$ cat config.mk
export PLATFORM = asap7
export DESIGN_NAME = lif_neuron_array
export DESIGN_NICKNAME = d
export VERILOG_FILES = /design/src/rtl/lif_neuron_array.sv
export SDC_FILE = /design/constraint.sdc
export NUM_CORES = 1
export LEC_CHECK = 0
export BUFFER_PORTS_ARGS = -buffer_cell BUFx2_ASAP7_75t_R
export CAP_MARGIN = 20
export CORE_MARGIN = 3
export CORE_UTILIZATION = 50
export CORNER = BC
export CTS_BUF_LIST = BUFx4_ASAP7_75t_R BUFx8_ASAP7_75t_R
export DETAILED_ROUTE_END_ITERATION = 7
export PLACE_DENSITY = 0.72
export SYNTH_ARGS = -nofsm -noshare
export SYNTH_HDL_FRONTEND = slang
export SYNTH_SLANG_ARGS = --single-unit
$ cat constraint.sdc
# times in ps, capacitances in fF
create_clock -name clk -period 1020 [get_ports clk]
set_input_delay 204 -clock clk [delete_from_list [all_inputs] [get_ports clk]]
set_output_delay 204 -clock clk [all_outputs]
set_load 2 [all_outputs]
$ cat src/rtl/lif_neuron_array.sv
// Array of independent leaky integrate-and-fire neurons sharing one threshold,
// with refractory handling, a registered potential readout port and a
// saturating population spike counter.
module lif_neuron_array #(
    parameter int N_NEURONS  = 4,
    parameter int WIDTH      = 8,
    parameter int LEAK_SHIFT = 2,
    parameter int REFRACT    = 2
) (
    input  logic                                               clk,
    input  logic                                               reset,
    input  logic                                               step,
    input  logic [N_NEURONS*WIDTH-1:0]                         current,
    input  logic [WIDTH-1:0]                                   threshold,
    input  logic                                               sub_mode,
    input  logic                                               clear_count,
    input  logic [(N_NEURONS > 1 ? $clog2(N_NEURONS) : 1)-1:0] sel,
    output logic [N_NEURONS-1:0]                               spike,
    output logic [WIDTH-1:0]                                   potential,
    output logic [15:0]                                        spike_count
);

    localparam int RC_W  = (REFRACT > 0) ? $clog2(REFRACT + 1) : 1;
    localparam int CNT_W = $clog2(N_NEURONS + 1);

    logic [WIDTH-1:0]     u_q  [N_NEURONS];
    logic [WIDTH-1:0]     u_d  [N_NEURONS];
    logic [RC_W-1:0]      rc_q [N_NEURONS];
    logic [RC_W-1:0]      rc_d [N_NEURONS];
    logic [N_NEURONS-1:0] fire_d;
    logic [CNT_W-1:0]     n_fire;
    logic [16:0]          count_sum;
    logic [15:0]          count_d;
    logic [WIDTH-1:0]     sel_u;

    // Per-neuron timestep update: leak, integrate, saturate, fire and refractory bookkeeping
    always_comb begin
        logic [WIDTH-1:0] leaked;
        logic [WIDTH:0]   sum;
        logic [WIDTH-1:0] sat;
        leaked = '0;
        sum    = '0;
        sat    = '0;
        fire_d = '0;
        for (int unsigned i = 0; i < N_NEURONS; i++) begin
            u_d[i]  = u_q[i];
            rc_d[i] = rc_q[i];
            leaked  = u_q[i] - (u_q[i] >> LEAK_SHIFT);
            sum     = {1'b0, leaked} + {1'b0, current[i*WIDTH +: WIDTH]};
            sat     = sum[WIDTH] ? '1 : sum[WIDTH-1:0];
            if (step) begin
                if (rc_q[i] != '0) begin
                    rc_d[i] = rc_q[i] - RC_W'(1);
                    u_d[i]  = leaked;
                end else if (threshold != '0 && sat >= threshold) begin
                    fire_d[i] = 1'b1;
                    u_d[i]    = sub_mode ? (sat - threshold) : '0;
                    rc_d[i]   = RC_W'(REFRACT);
                end else begin
                    u_d[i] = sat;
                end
            end
        end
    end

    // Population count of this step's spikes and saturating accumulation
    always_comb begin
        n_fire = '0;
        for (int unsigned i = 0; i < N_NEURONS; i++) begin
            n_fire = n_fire + CNT_W'(fire_d[i]);
        end
        count_sum = {1'b0, spike_count} + 17'(n_fire);
        count_d   = count_sum[16] ? 16'hFFFF : count_sum[15:0];
    end

    // Readout mux for the selected neuron; out-of-range indices read as zero
    always_comb begin
        sel_u = '0;
        if (int'(sel) < N_NEURONS) begin
            sel_u = u_q[sel];
        end
    end

    // State registers; clear_count outranks the spikes counted in the same cycle
    always_ff @(posedge clk) begin
        if (reset) begin
            for (int unsigned i = 0; i < N_NEURONS; i++) begin
                u_q[i]  <= '0;
                rc_q[i] <= '0;
            end
            spike       <= '0;
            potential   <= '0;
            spike_count <= '0;
        end else begin
            for (int unsigned i = 0; i < N_NEURONS; i++) begin
                u_q[i]  <= u_d[i];
                rc_q[i] <= rc_d[i];
            end
            spike       <= fire_d;
            potential   <= sel_u;
            spike_count <= clear_count ? '0 : count_d;
        end
    end

endmodule

$ cat asap7_excerpts/config.mk
# Excerpt of asap7/config.mk
# A value set with ?= is a default, which the design's own settings replace.
export DONT_USE_CELLS          = *x1p*_ASAP7* *xp*_ASAP7*
export DONT_USE_CELLS          += SDF* ICG*
export IO_PLACER_H             ?= M4
export IO_PLACER_V             ?= M5
export MIN_ROUTING_LAYER       ?= M2
export MIN_CLK_ROUTING_LAYER   ?= M4
export MAX_ROUTING_LAYER       ?= M7
$ cat asap7_excerpts/tech.lef
# Excerpt of asap7/lef/asap7_tech_1x_201209.lef
LAYER M2
  TYPE ROUTING ;
  DIRECTION HORIZONTAL ;
  WIDTH 0.018 ;
  PITCH 0.045 0.036 ;
END M2
LAYER M3
  TYPE ROUTING ;
  DIRECTION VERTICAL ;
  PITCH 0.036 ;
  WIDTH 0.018 ;
END M3
LAYER M4
  TYPE ROUTING ;
  DIRECTION HORIZONTAL ;
  PITCH 0.048 ;
  WIDTH 0.024 ;
END M4
LAYER M5
  TYPE ROUTING ;
  DIRECTION VERTICAL ;
  PITCH 0.048 ;
  WIDTH 0.024 ;
END M5
LAYER M6
  TYPE ROUTING ;
  DIRECTION HORIZONTAL ;
  PITCH 0.064 ;
  WIDTH 0.032 ;
END M6
LAYER M7
  TYPE ROUTING ;
  DIRECTION VERTICAL ;
  PITCH 0.064 ;
  WIDTH 0.032 ;
  TYPE ROUTING ;
  DIRECTION VERTICAL ;
END M7
# Excerpt of asap7/lef/asap7sc7p5t_28_R_1x_220121a.lef
SITE asap7sc7p5t
  CLASS CORE ;
  SIZE 0.054 BY 0.270 ;
END asap7sc7p5t
$ cat asap7_excerpts/setRC.tcl
# Excerpt of asap7/setRC.tcl
# Resistance in kohm and capacitance in fF, per um of wire. Final timing uses extracted values instead.
set_layer_rc -layer M2 -resistance 4.62311E-02 -capacitance 1.84542E-01
set_layer_rc -layer M3 -resistance 3.63251E-02 -capacitance 1.53955E-01
set_layer_rc -layer M4 -resistance 2.03083E-02 -capacitance 1.89434E-01
set_layer_rc -layer M5 -resistance 1.93005E-02 -capacitance 1.71593E-01
set_layer_rc -layer M6 -resistance 1.18619E-02 -capacitance 1.76146E-01
set_layer_rc -layer M7 -resistance 1.25311E-02 -capacitance 1.47030E-01
set_wire_rc -signal -resistance 3.23151E-02 -capacitance 1.73323E-01
set_wire_rc -clock -resistance 5.13971E-02 -capacitance 1.44549E-01
$ cat asap7_excerpts/cells.lib
/* An excerpt, not the whole library; the values are those that the flow read. Cells: for some kinds
   of gate, the type with the most total area after synthesis of the first run. It also covers part
   of the worst setup path after layout of the first run. Delay tables are given for some arcs of
   that path, cut to the rows and columns near its slews and loads. Of an arc's conditions, only
   those that set its delay on the path are kept. Further tables are examples, with their first few
   index points only. Units and nominal conditions, the same in each file, are given once. Other
   cells, attributes and tables are omitted. */
/* asap7/lib/NLDM/asap7sc7p5t_INVBUF_RVT_FF_nldm_220122.lib.gz */
library (asap7sc7p5t_INVBUF_RVT_FF_nldm_211120) {
  delay_model : table_lookup;
  capacitive_load_unit (1,ff);
  leakage_power_unit : "1pW";
  time_unit : "1ps";
  voltage_unit : "1V";
  nom_temperature : 0;
  nom_voltage : 0.77;
  operating_conditions (PVT_0P77V_0C) {
    process : 1;
    temperature : 0;
    voltage : 0.77;
  }
  lu_table_template (delay_template_7x7_x1) {
    variable_1 : input_net_transition;
    variable_2 : total_output_net_capacitance;
  }
  cell (INVx1_ASAP7_75t_R) {
    area : 0.04374;
    pin (Y) {
      direction : output;
      function : "!A";
      timing () {
        related_pin : "A";
        timing_sense : negative_unate;
        timing_type : combinational;
        cell_rise (delay_template_7x7_x1) {
          index_1 ("80, 160, 320");
          index_2 ("1.44, 2.88, 5.76");
          values ( \
            "20.7902, 28.861, 41.2033", \
            "28.3053, 39.0587, 55.8996", \
            "39.2435, 53.6985, 75.924" \
          );
        }
      }
    }
    pin (A) {
      direction : input;
      capacitance : 0.683716;
    }
  }
}
/* asap7/lib/NLDM/asap7sc7p5t_OA_RVT_FF_nldm_211120.lib.gz */
library (asap7sc7p5t_OA_RVT_FF_nldm_211120) {
  lu_table_template (delay_template_7x7_x1) {
    variable_1 : input_net_transition;
    variable_2 : total_output_net_capacitance;
  }
  cell (OA21x2_ASAP7_75t_R) {
    area : 0.10206;
    leakage_power () {
      value : 118.393;
    }
    pin (Y) {
      direction : output;
      function : "(A1 * B) + (A2 * B)";
    }
    pin (A1) {
      direction : input;
      capacitance : 0.618357;
    }
    pin (A2) {
      direction : input;
      capacitance : 0.64849;
    }
    pin (B) {
      direction : input;
      capacitance : 0.636321;
    }
  }
  cell (OA22x2_ASAP7_75t_R) {
    area : 0.1458;
    pin (Y) {
      direction : output;
      function : "(A1 * B1) + (A1 * B2) + (A2 * B1) + (A2 * B2)";
      timing () {
        related_pin : "B2";
        timing_sense : positive_unate;
        timing_type : combinational;
        when : "(A1 * !A2 * !B1)";
        cell_rise (delay_template_7x7_x1) {
          index_1 ("5, 10, 20");
          index_2 ("1.44, 2.88");
          values ( \
            "16.3775, 18.9267", \
            "17.3118, 19.8696", \
            "19.156, 21.7058" \
          );
        }
      }
    }
    pin (A1) {
      direction : input;
      capacitance : 0.610814;
    }
    pin (A2) {
      direction : input;
      capacitance : 0.649591;
    }
    pin (B1) {
      direction : input;
      capacitance : 0.563203;
    }
    pin (B2) {
      direction : input;
      capacitance : 0.618206;
    }
  }
}
/* asap7/lib/NLDM/asap7sc7p5t_SIMPLE_RVT_FF_nldm_211120.lib.gz */
library (asap7sc7p5t_SIMPLE_RVT_FF_nldm_250407) {
  lu_table_template (delay_template_7x7) {
    variable_1 : input_net_transition;
    variable_2 : total_output_net_capacitance;
  }
  power_lut_template (power_template_7x7) {
    variable_1 : input_transition_time;
    variable_2 : total_output_net_capacitance;
  }
  cell (FAx1_ASAP7_75t_R) {
    area : 0.20412;
    cell_leakage_power : 145.43;
    leakage_power () {
      value : 145.43;
    }
    pin (CON) {
      direction : output;
      function : "(!A * !B) + (!A * !CI) + (!B * !CI)";
    }
    pin (SN) {
      direction : output;
      function : "(A * B * !CI) + (A * !B * CI) + (!A * B * CI) + (!A * !B * !CI)";
      timing () {
        related_pin : "CI";
        timing_sense : non_unate;
        timing_type : combinational;
        cell_fall (delay_template_7x7) {
          index_1 ("5, 10, 20");
          index_2 ("2.88, 5.76");
          values ( \
            "53.402, 89.0951", \
            "54.9027, 90.6886", \
            "57.9584, 93.8075" \
          );
        }
      }
    }
    pin (A) {
      direction : input;
      capacitance : 2.04328;
    }
    pin (B) {
      direction : input;
      capacitance : 2.24198;
    }
    pin (CI) {
      direction : input;
      capacitance : 1.65129;
    }
  }
  cell (NOR2x1_ASAP7_75t_R) {
    area : 0.08748;
    pin (Y) {
      direction : output;
      function : "(!A * !B)";
      timing () {
        related_pin : "B";
        timing_sense : negative_unate;
        timing_type : combinational;
        cell_fall (delay_template_7x7) {
          index_1 ("40, 80, 160, 320");
          index_2 ("1.44, 2.88");
          values ( \
            "14.5169, 20.0074", \
            "18.6409, 25.8586", \
            "24.149, 33.5791", \
            "31.4111, 43.8414" \
          );
        }
      }
    }
    pin (A) {
      direction : input;
      capacitance : 1.08944;
    }
    pin (B) {
      direction : input;
      capacitance : 1.10419;
    }
  }
  cell (OR2x2_ASAP7_75t_R) {
    area : 0.08748;
    pin (Y) {
      direction : output;
      function : "(A) + (B)";
      timing () {
        related_pin : "B";
        timing_sense : positive_unate;
        timing_type : combinational;
        cell_fall (delay_template_7x7) {
          index_1 ("10, 20, 40");
          index_2 ("1.44, 2.88");
          values ( \
            "17.7157, 20.1673", \
            "20.7449, 23.1828", \
            "25.3558, 27.8826" \
          );
        }
      }
    }
    pin (A) {
      direction : input;
      capacitance : 0.574119;
    }
    pin (B) {
      direction : input;
      capacitance : 0.572042;
    }
  }
  cell (XNOR2x2_ASAP7_75t_R) {
    area : 0.16038;
    cell_leakage_power : 154.365;
    leakage_power () {
      value : 154.365;
    }
    pin (Y) {
      direction : output;
      function : "(A * B) + (!A * !B)";
      internal_power () {
        related_pin : "B";
        rise_power (power_template_7x7) {
          index_1 ("5, 10, 20");
          index_2 ("1.44, 2.88, 5.76");
          values ( \
            "1.28126, 1.30148, 1.31864", \
            "1.26902, 1.28803, 1.30624", \
            "1.2616, 1.28099, 1.29937" \
          );
        }
      }
    }
    pin (A) {
      direction : input;
      capacitance : 1.08224;
    }
    pin (B) {
      direction : input;
      capacitance : 1.01434;
    }
  }
}
/* asap7/lib/NLDM/asap7sc7p5t_SEQ_RVT_FF_nldm_220123.lib */
library (asap7sc7p5t_SEQ_RVT_FF_nldm_220123) {
  power_lut_template (passive_power_template_7x1) {
    variable_1 : input_transition_time;
  }
  cell (DFFHQNx1_ASAP7_75t_R) {
    area : 0.2916;
    leakage_power () {
      value : 150.698;
    }
    pin (QN) {
      direction : output;
      function : "IQN";
    }
    pin (CLK) {
      direction : input;
      capacitance : 0.52201;
      internal_power () {
        when : "(!D * !QN)";
        fall_power (passive_power_template_7x1) {
          index_1 ("5, 10, 20");
          values ( \
            "0.729938, 0.724046, 0.718802" \
          );
        }
      }
    }
    pin (D) {
      direction : input;
      capacitance : 0.62135;
    }
    ff (IQN,IQNN) {
      clocked_on : "CLK";
      next_state : "!D";
    }
  }
}
# == Use of the excerpt's cells after synthesis of the first run ==
# synth_cell_usage
lib_cell,n,area_um2
DFFHQNx1,68,19.829
XNOR2x2,56,8.981
FAx1,37,7.552
OA21x2,72,7.348
INVx1,149,6.517
NOR2x1,37,3.237
OR2x2,20,1.750
OA22x2,3,0.437
other types (37),629,68.934
all cells,1071,124.586

# == Worst setup path after layout of the first run, arc by arc ==
# With extracted wires. A load is pins plus wire; the timer also models wire resistance, so a delay can differ from the table's value at that load.
# layout_launch
path_kind,register to register
launch_clock_arrival_ps,49.0
# layout_arcs
lib_cell,pins,edges,input_wire_delay_ps,in_slew_ps,fanout,load_fF,arc_delay_ps
DFFHQNx1,CLK to QN,rise to rise,0.0,20.2,10,9.78,66.5
INVx1,A to Y,rise to fall,1.2,67.7,3,3.53,24.7
AND2x2,B to Y,fall to fall,0.1,32.7,1,1.69,22.2
FAx1,CI to CON,fall to rise,0.1,9.2,5,5.60,40.1
NOR2x1,B to Y,rise to fall,0.5,80.7,2,2.03,21.6
AOI21x1,B to Y,fall to rise,0.2,27.0,1,1.26,14.6
MAJx2,C to Y,rise to rise,0.1,19.4,1,1.80,20.7
FAx1,CI to SN,rise to fall,0.1,11.2,3,4.11,69.0
INVx1,A to Y,fall to rise,0.7,84.5,3,1.88,23.7
OA211x2,A2 to Y,rise to rise,0.1,29.6,1,0.77,23.6
AO221x1,C to Y,rise to rise,0.1,8.8,2,2.16,18.9
OA22x2,B2 to Y,rise to rise,0.2,18.4,1,1.13,18.3
[14 not listed],-,-,-,-,-,-,-
FAx1,B to CON,fall to rise,0.3,25.0,1,0.88,21.5
INVx1,A to Y,rise to fall,0.1,32.7,2,2.84,16.9
MAJx2,C to Y,fall to fall,0.1,21.5,2,1.89,24.3
OR3x1,C to Y,fall to fall,0.1,10.8,3,2.26,25.7
OR2x2,B to Y,fall to fall,0.2,17.1,2,1.68,20.2
OR3x1,C to Y,fall to fall,0.1,8.8,2,1.57,23.3
OR2x2,B to Y,fall to fall,0.1,13.1,3,2.84,20.9
OR3x1,C to Y,fall to fall,0.2,11.8,4,3.28,28.7
OR3x1,C to Y,fall to fall,0.3,21.9,5,5.78,36.4
NOR3x1,B to Y,fall to rise,0.7,34.7,12,9.18,36.6
AO21x1,B to Y,rise to rise,0.6,64.7,1,0.60,18.6
AND2x2,B to Y,rise to rise,0.0,7.6,1,0.71,14.0
# layout_capture
t_arrival_ps,1003.6
required_time_ps,1061.1
path_slack_ps,57.5

==> impl_metrics.toml, run 1 <==
[layout]
design.final.nets = 1177
diodes = 0
postLayoutCoreUtil = 0.537
flow.area_growth_from_synthesis_pct = 4.31
drive_above_1_share = 0.390

[placement]
place_hpwl_um = 2250
place_congestion = 0.579
buffer_ports.inserted = 74
dp_slack_ps = 62.0

[detailed_routing]
drt_pre_antenna_iters = 4
drt_drc_violations_left = 0
wire_per_inst_um = 2.33
route.vias.total = 9651
avgViaCountPerCell = 7.96
drt.antenna.violating_nets = 0
detail_route.iter0.violations = 301
route.final.wire_length_um = 2820

[run_status]
outcome = "finished, final reports clean"

[floorplan]
std_cell_rows = 57
initial_util = 0.515
core_area_sq_um = 242
chipWidth_um = 21.8
die_h_um = 21.8
ioPinCount = 75
die_area_sq_um = 475

[synthesis]
yosys.area.top_type_share = 0.159
synth_largest_area_cell = "DFFHQNx1_ASAP7_75t_R"
syn_nets = 1155
synth-adder-area-share = 0.0891
yosys_register_bits = 68
synth-simple-area-share = 0.232
mappedNetlistArea_sq_um = 125
synthesized_area_fraction_occupied_by_ao_oa_aoi_and_oai_cells = 0.324
syn_inst = 1071
synthFlopType = "DFFHQNx1_ASAP7_75t_R"
post_synth_arst_share = 0
synth_seq_area_share = 0.159
post_synth.cell_area_avg_sq_um = 0.116
combinational_family_with_the_most_area_after_synthesis = "compound AO/OA/AOI/OAI gates"
post_synth_xor_area_fraction = 0.0956
yosys_warnings = 1
synth_cell_type_count = 45
synth.top_cells.by_area = "DFFHQNx1_ASAP7_75t_R, XNOR2x2_ASAP7_75t_R, FAx1_ASAP7_75t_R, OA21x2_ASAP7_75t_R, INVx1_ASAP7_75t_R"

[setup_path]
setup.worst_path.class = "reg -> reg"
regToRegSetupSlack_ps = 58
worst-path-max-fanout = 12
cp_data_arrival_time_ps = 1004
critical_path_launch_point_type = "flip-flop"
worst_ep_required_time_ps = 1061
max_stage_delay_ps = 69
critPathSlowestCell = "FAx1_ASAP7_75t_R"
crit_path_frequent_cell = "OR3x1_ASAP7_75t_R"
worst_setup_path_end_kind = "flip-flop"

[sta]
timing.final.crit_share = 0.944
report.final.setup_viol = 0
worst_slack_ps = 57.5
slew_headroom = 0.367
setup_repair_after_global_routing_missed_its_margin = "false"
tightest_slew_ps = 202
period_minus_slack_ps = 963
skew_ps = 3.25
achievable-frequency_mhz = 1040
finalHoldViolCount = 0
drv_slew = 0
setup-tns-final_ps = 0

[job]
timing.max_cap.violations = 0

[global_route]
maximum_number_of_pins_on_one_net_before_global_route_repair = 53
grt_first_pass_wirelength_um = 4320
globalRouteTotalUtil = 0.0682
gr-total-overflow = 0
grt_pass1_vias = 8373

[cts]
cts_max_path_buffers = 2
clkSlewWorstSetupHoldPaths_ps = 20
cts_root_buffer = "BUFx4_ASAP7_75t_R"
numCtsBuffers = 9
post-cts-setup-buffer-count = 0
cts_hold_buf = 0
clock_sinks = 68
clkLatencyLatePin_ps = 49
tritoncts = "done"
post_cts_resized = 0
h-tree-depth = 3

[min_path]
hp-class = "reg -> reg"
## sequential cells by signal (all words and copies together), names as in the netlist
name	flops
potential	8
rc_q	8
spike	4
spike_count	16
u_q	32
## metrics by stage
| stage | std cells | hold slack, ps | area, sq um |
|---|---|---|---|
| 6_report | 1212 | 52.6 | 130 |
| 5_1_grt | 1212 | 55.0 | 130 |
| 4_1_cts | 1212 | 52.6 | 130 |
| 2_1_floorplan | 1071 | 50.3 | 125 |
| 3_5_place_dp | 1196 | 52.4 | 128 |
| 3_3_place_gp | 1196 | 52.3 | 128 |
## worst max-delay path: cells and delay by family (launching register included)
| kind | cells | cell delay [ps] |
|---|---|---|
| AND/OR/NAND/NOR | 15 | 365 |
| buffers and inverters | 4 | 88 |
| AO/OA/AOI/OAI | 9 | 161 |
| adder cells (fa/ha/maj) | 9 | 266 |
| flip-flops | 1 | 66 |
## cell families (layout without fill, tap and decap cells)
family	count (synthesis)	count (layout)
xor+xnor	74	74
flops	68	68
simple gates	313	313
buf+inv	222	249
fa+ha+maj	64	64
compound gates	330	330
## placed cells by master, fill, tap and decap left out, drive strengths merged, types with 27 or more instances in the layout
| master | instances |
|---|---|
| INV | 163 |
| BUF | 85 |
| OA21 | 72 |
| NAND2 | 70 |
| DFFHQN | 68 |
| AO21 | 62 |
| XNOR2 | 59 |
| OA211 | 55 |
| AND2 | 50 |
| AND3 | 48 |
| NOR2 | 37 |
| FA | 37 |
| OR3 | 32 |
| MAJ | 27 |
## layer usage
layer | wire (um) | GRT usage | vias up | part of all wire
M7 | 0 | 0 | - | 0
M6 | 0 | 0 | 0 | 0
M5 | 65 | 0.0143 | 0 | 0.023
M4 | 310 | 0.0205 | 65 | 0.11
M3 | 1370 | 0.136 | 508 | 0.48
M2 | 1080 | 0.159 | 5366 | 0.38
M1 | - | - | 3712 | -
## synthesized netlist by cell type, types with 7 or more instances
cell / n
OR3x1_ASAP7_75t_R: 32
OA31x2_ASAP7_75t_R: 13
XNOR2x2_ASAP7_75t_R: 56
NAND2x1_ASAP7_75t_R: 70
OA211x2_ASAP7_75t_R: 55
OA21x2_ASAP7_75t_R: 72
XOR2x2_ASAP7_75t_R: 15
FAx1_ASAP7_75t_R: 37
AND3x1_ASAP7_75t_R: 45
INVx1_ASAP7_75t_R: 149
AO21x1_ASAP7_75t_R: 62
OR2x2_ASAP7_75t_R: 20
OR5x1_ASAP7_75t_R: 10
DFFHQNx1_ASAP7_75t_R: 68
AO221x1_ASAP7_75t_R: 22
NOR2x1_ASAP7_75t_R: 37
BUFx2_ASAP7_75t_R: 49
AOI21x1_ASAP7_75t_R: 24
AO32x1_ASAP7_75t_R: 12
OR4x1_ASAP7_75t_R: 16
OAI21x1_ASAP7_75t_R: 24
MAJx2_ASAP7_75t_R: 27
AOI221x1_ASAP7_75t_R: 7
AND4x1_ASAP7_75t_R: 18
AND2x2_ASAP7_75t_R: 50
AO22x1_ASAP7_75t_R: 7
## final cells by class
| type | count | area (sq um) |
|---|---|---|
| sequential | 68 | 19.8 |
| clock inverter | 7 | 0.933 |
| inverter | 157 | 7.07 |
| timing repair buffer | 76 | 5.57 |
| fill | 1345 | 112 |
| tap | 114 | 3.32 |
| clock buffer | 9 | 0.919 |
| multi-input combinational | 781 | 92.3 |
## worst paths after layout
| kind | from | end | cells past startpoint |
|---|---|---|---|
| setup / recovery | u_q[3][2]$_SDFFE_PP0P_ | spike_count[9]$_SDFF_PP0_ | 37 |
| hold / removal | spike_count[11]$_SDFF_PP0_ | spike_count[11]$_SDFF_PP0_ | 2 |
| setup reg to reg | u_q[3][2]$_SDFFE_PP0P_ | spike_count[9]$_SDFF_PP0_ | 37 |
| hold reg to reg | spike_count[11]$_SDFF_PP0_ | spike_count[11]$_SDFF_PP0_ | 2 |
Power of run 1 is left out: the tool's default activity adds up to more than one toggle a clock period on the data nets, which glitch-free logic cannot reach.
==> run 2, diff against run 1 <==
--- a/config.mk
+++ b/config.mk
@@ -8,11 +8,11 @@
 export BUFFER_PORTS_ARGS = -buffer_cell BUFx2_ASAP7_75t_R
 export CAP_MARGIN = 20
 export CORE_MARGIN = 3
-export CORE_UTILIZATION = 50
+export CORE_UTILIZATION = 41
 export CORNER = BC
-export CTS_BUF_LIST = BUFx4_ASAP7_75t_R BUFx8_ASAP7_75t_R
+export CTS_BUF_LIST = BUFx16f_ASAP7_75t_R
 export DETAILED_ROUTE_END_ITERATION = 7
-export PLACE_DENSITY = 0.72
+export PLACE_DENSITY = 0.62
 export SYNTH_ARGS = -nofsm -noshare
 export SYNTH_HDL_FRONTEND = slang
 export SYNTH_SLANG_ARGS = --single-unit
==> run 2 against run 1 <==
- fmax grew 5.2%
- sequential share of layout area is 0.32 points lower
- global-route usage down 0.63 points
- final area grew 2.1%
- die area increased by 16%
- cell count is 1.1% higher
- core utilization shrank 8.9 points
- clock-buffer cell count grew 3
- via count shrank 0.22%
- setup slack better by 48 ps
- wire length increased by 4.1%
==> impl_metrics.toml, run 2 (synthesis gave the netlist of run 1 again) <==
[floorplan]
die_h_um = 23.4
chipWidth_um = 23.4
core_area_sq_um = 296
die_area_sq_um = 549
ioPinCount = 75
initial_util = 0.421
std_cell_rows = 63

[job]
timing.max_cap.violations = 0

[detailed_routing]
drt_drc_violations_left = 0
m4RoutedLength_um = 276
m3RoutedLength_um = 1400
drt_pre_antenna_iters = 4
wire_length_on_m2_um = 1180
wire_per_inst_um = 2.40
avgViaCountPerCell = 7.86
route.vias.total = 9630
detail_route.iter0.violations = 256
drt.antenna.violating_nets = 0
route.final.wire_length_um = 2940

[layout]
flow.area_growth_from_synthesis_pct = 6.52
largest_reg_flops = 32
layout_common_cells = "INVx1_ASAP7_75t_R, BUFx2_ASAP7_75t_R, OA21x2_ASAP7_75t_R"
register_ranked_first_by_flip_flop_count = "u_q"
reg.largest.list = "u_q (32), spike_count (16)"
drive_above_1_share = 0.390
num-fill-cells = 1602
design.final.nets = 1179
commonest_non_fill_non_tap_cell_in_the_layout = "INVx1_ASAP7_75t_R"
diodes = 0

[sta]
slew_headroom = 0.382
period_minus_slack_ps = 915
setup-tns-final_ps = 0
achievable-frequency_mhz = 1090
report.final.setup_viol = 0
skew_ps = 4.02
finalHoldViolCount = 0
timing.final.crit_share = 0.897
drv_slew = 0
tightest_slew_ps = 198
setup_repair_after_global_routing_missed_its_margin = "false"

[cts]
cts_max_path_buffers = 2
numCtsBuffers = 9
post-cts-setup-buffer-count = 0
post_cts_resized = 0
clkLatencyLatePin_ps = 39
cts_hold_buf = 0
cts_root_buffer = "BUFx16f_ASAP7_75t_R"
clkSlewWorstSetupHoldPaths_ps = 9
h-tree-depth = 3
tritoncts = "done"
clock_sinks = 68

[global_route]
globalRouteTotalUtil = 0.0618
grt_pass1_vias = 8349
grt_first_pass_wirelength_um = 4480
gr-total-overflow = 0
maximum_number_of_pins_on_one_net_before_global_route_repair = 53

[setup_path]
max_stage_delay_ps = 87
worst_setup_path_end_kind = "flip-flop"
worst_ep_required_time_ps = 1048
r2r-end = "spike_count[9]$_SDFF_PP0_"
regToRegSetupSlack_ps = 105
critPathSlowestCell = "FAx1_ASAP7_75t_R"
worst-path-max-fanout = 12
critical_path_launch_point_type = "flip-flop"
cp_data_arrival_time_ps = 943
worst-r2r-cell-count = 33
setup.worst_path.class = "reg -> reg"
reg2reg_from = "u_q[3][3]$_SDFFE_PP0P_"
crit_path_frequent_cell = "OR3x1_ASAP7_75t_R"

[min_path]
timing.hold.worst.start = "spike_count[11]$_SDFF_PP0_"
hp-class = "reg -> reg"
hold_end = "spike_count[11]$_SDFF_PP0_"
min_path_cells = 2

[placement]
buffer_ports.inserted = 74
place_congestion = 0.568
place_hpwl_um = 2340

[run_status]
outcome = "finished, final reports clean"
run 2: cell count changes in the layout (fill, tap and decap cells not counted):
cell | previous run | this run
INVx2_ASAP7_75t_R | 4 | 6
BUFx3_ASAP7_75t_R | 2 | 4
BUFx4_ASAP7_75t_R | 9 | 0
INVx5_ASAP7_75t_R | 1 | 0
BUFx16f_ASAP7_75t_R | 0 | 12
INVx6_ASAP7_75t_R | 3 | 1
INVx3_ASAP7_75t_R | 3 | 2
CKINVDCx5p33_ASAP7_75t_R | 1 | 0
INVx4_ASAP7_75t_R | 3 | 2
run 2: final cells by class:
cell class	instances	area (sq um)	share of cell area
clock inverters	3	0.233	0.00176
clock buffers	12	3.85	0.0290
well taps	126	3.67	0.0277
flip-flops and latches	68	19.8	0.149
multi-input cells	781	92.3	0.696
inverters	157	7.07	0.0533
repair buffers	78	5.74	0.0433
run 2: worst max-delay path: cells and delay by family (launching register included):
kind | cells | cell delay, ps
adder cells (fa/ha/maj) | 9 | 313
buffers and inverters | 3 | 63
flip-flops | 1 | 53
AND/OR/NAND/NOR | 13 | 319
AO/OA/AOI/OAI | 8 | 149
run 2: worst max-delay path by stage:
| stage | startpoint | end | slack [ps] | cells after the start |
|---|---|---|---|---|
| floorplan | current[24] | spike_count[2]$_SDFF_PP0_ | 132 | 33 |
| CTS | u_q[3][3]$_SDFFE_PP0P_ | spike_count[9]$_SDFF_PP0_ | 101 | 33 |
| global route | u_q[3][3]$_SDFFE_PP0P_ | spike_count[9]$_SDFF_PP0_ | 75 | 33 |
| finish | u_q[3][3]$_SDFFE_PP0P_ | spike_count[9]$_SDFF_PP0_ | 105 | 33 |
| detailed placement | current[24] | spike_count[9]$_SDFF_PP0_ | 76 | 34 |
| global placement | current[24] | spike_count[9]$_SDFF_PP0_ | 83 | 34 |
run 2: routing by layer:
metal  track usage  vias to the layer above
M7               0                        -
M6               0                        0
M5          0.0152                        2
M4          0.0191                       55
M3           0.121                      475
M2           0.144                     5384
M1               -                     3714
run 2: metrics by stage:
step           instance area [sq um]  hold WS (ps)   util  setup slack [ps]  instances
2_1_floorplan                    125          50.3      -               132       1071
3_3_place_gp                     129          52.7  0.435              82.7       1210
3_5_place_dp                     129          52.2  0.435              75.6       1210
4_1_cts                          133          53.2  0.449               101       1225
5_1_grt                          133          55.2  0.449              74.5       1225
6_report                         133          53.1  0.449               105       1225
Power of run 2 is left out for the same reason.
==> run 3, diff against run 2 <==
--- a/config.mk
+++ b/config.mk
@@ -5,7 +5,7 @@
 export SDC_FILE = /design/constraint.sdc
 export NUM_CORES = 1
 export LEC_CHECK = 0
-export BUFFER_PORTS_ARGS = -buffer_cell BUFx2_ASAP7_75t_R
+export BUFFER_PORTS_ARGS = -buffer_cell BUFx4_ASAP7_75t_R
 export CAP_MARGIN = 20
 export CORE_MARGIN = 3
 export CORE_UTILIZATION = 41
==> run 3 against run 2 <==
- clock skew rose by 0.13 ps
- cell count did not move
- critical path depth rose by 1
- worst hold slack improved by 0.31 ps
- fmax fell by 2.4%
- final area rose by 1.5%
- wire length barely moved
- core utilization rose by 0.69 points
- register-to-register slack got worse by 22 ps
==> impl_metrics.toml, run 3 (synthesis gave the netlist of run 1 again) <==
[run_status]
outcome = "finished, final reports clean"

[setup_path]
critPathSlowestCell = "FAx1_ASAP7_75t_R"
crit_path_frequent_cell = "OR3x1_ASAP7_75t_R"
r2r-end = "spike_count[9]$_SDFF_PP0_"
worst_setup_path_end_kind = "flip-flop"
max_stage_delay_ps = 83
regToRegSetupSlack_ps = 83
worst-path-max-fanout = 12
critical_path_launch_point_type = "flip-flop"
reg2reg_from = "u_q[3][2]$_SDFFE_PP0P_"
cp_data_arrival_time_ps = 965
worst-r2r-cell-count = 34
setup.worst_path.class = "reg -> reg"
worst_ep_required_time_ps = 1048

[layout]
reg.largest.list = "u_q (32), spike_count (16)"
largest_reg_flops = 32
diodes = 0
design.final.nets = 1178
post_route_non_filler_standard_cell_count = 1225
register_ranked_first_by_flip_flop_count = "u_q"
postLayoutCoreUtil = 0.456
drive_above_1_share = 0.390
flow.area_growth_from_synthesis_pct = 8.17
commonest_non_fill_non_tap_cell_in_the_layout = "INVx1_ASAP7_75t_R"
layout_common_cells = "INVx1_ASAP7_75t_R, BUFx4_ASAP7_75t_R, OA21x2_ASAP7_75t_R"

[cts]
h-tree-depth = 3
post-cts-setup-buffer-count = 0
cts_max_path_buffers = 2
clock_sinks = 68
tritoncts = "done"
post_cts_resized = 0
clkLatencyLatePin_ps = 40
cts_hold_buf = 0
clkSlewWorstSetupHoldPaths_ps = 10
cts_root_buffer = "BUFx16f_ASAP7_75t_R"
numCtsBuffers = 9

[detailed_routing]
drt_pre_antenna_iters = 4
drt_drc_violations_left = 0
wire_per_inst_um = 2.40
avgViaCountPerCell = 7.80
drt.antenna.violating_nets = 0
detail_route.iter0.violations = 271
route.final.wire_length_um = 2940
route.vias.total = 9556

[placement]
place_hpwl_um = 2340
placedCellCount = 1209
place_congestion = 0.573
buffer_ports.inserted = 74

[min_path]
timing.hold.worst.start = "rc_q[1][1]$_SDFFE_PP0P_"
min_path_cells = 2
hold_end = "rc_q[1][1]$_SDFFE_PP0P_"
hp-class = "reg -> reg"

[sta]
drv_slew = 0
report.final.setup_viol = 0
period_minus_slack_ps = 937
setup_repair_after_global_routing_missed_its_margin = "false"
timing.final.crit_share = 0.919
tightest_slew_ps = 209
achievable-frequency_mhz = 1070
slew_headroom = 0.347
finalHoldViolCount = 0
skew_ps = 4.15
setup-tns-final_ps = 0

[global_route]
gr-total-overflow = 0
grt_pass1_vias = 8563
grt_first_pass_wirelength_um = 4540
globalRouteTotalUtil = 0.0623
maximum_number_of_pins_on_one_net_before_global_route_repair = 53

[floorplan]
die_area_sq_um = 549
chipWidth_um = 23.4
core_area_sq_um = 296
std_cell_rows = 63
initial_util = 0.421
ioPinCount = 75
die_h_um = 23.4

[job]
timing.max_cap.violations = 0
[run 3: changes by cell type in the layout (fill, tap and decap cells not counted), sizes merged]
cell	previous run	this run
INV	160	162
BUF	90	87
CKINVDC	0	1
[run 3: worst max path at each step]
stage | to | startpoint | cells after the start | slack (ps)
after floorplan | spike_count[2]$_SDFF_PP0_ | current[24] | 33 | 132
after global placement | spike_count[9]$_SDFF_PP0_ | current[24] | 34 | 80
after detailed placement | spike_count[9]$_SDFF_PP0_ | current[24] | 34 | 73
after CTS | spike_count[9]$_SDFF_PP0_ | u_q[3][2]$_SDFFE_PP0P_ | 34 | 83
after global routing | spike_count[9]$_SDFF_PP0_ | u_q[3][2]$_SDFFE_PP0P_ | 34 | 47
final | spike_count[9]$_SDFF_PP0_ | u_q[3][2]$_SDFFE_PP0P_ | 34 | 83
[run 3: layer usage]
| metal | global-route usage | vias up | part of all wire | wire, um |
|---|---|---|---|---|
| M6 | 0 | 0 | 0 | 0 |
| M1 | - | 3712 | - | - |
| M4 | 0.0197 | 62 | 0.088 | 258 |
| M2 | 0.144 | 5316 | 0.40 | 1190 |
| M5 | 0.0137 | 2 | 0.028 | 83 |
| M7 | 0 | - | 0 | 0 |
| M3 | 0.123 | 464 | 0.48 | 1410 |
[run 3: worst max-delay path: cells and delay by family, from the launching register on]
kind | cells | cell delay, ps
AND/OR/NAND/NOR | 14 | 342
buffers and inverters | 3 | 64
AO/OA/AOI/OAI | 8 | 148
flip-flops | 1 | 65
adder cells (fa/ha/maj) | 9 | 298
[run 3: layout make-up]
class | instances | area, sq um
timing repair buffer | 77 | 7.81
multi-input combinational | 781 | 92.3
tap | 126 | 3.67
clock inverter | 6 | 0.860
sequential | 68 | 19.8
inverter | 157 | 7.07
clock buffer | 10 | 3.21
fill | 1554 | 161
[run 3: through the flow]
stage                     setup slack [ps]  instance area [sq um]  hold WS [ps]
after floorplan                        132                    125          50.3
after global placement                80.1                    131          52.4
after detailed placement              73.3                    131          52.5
after CTS                             82.7                    135          53.4
after global routing                  47.0                    135          54.7
final                                 82.9                    135          53.4
Power of run 3 is left out for the same reason.
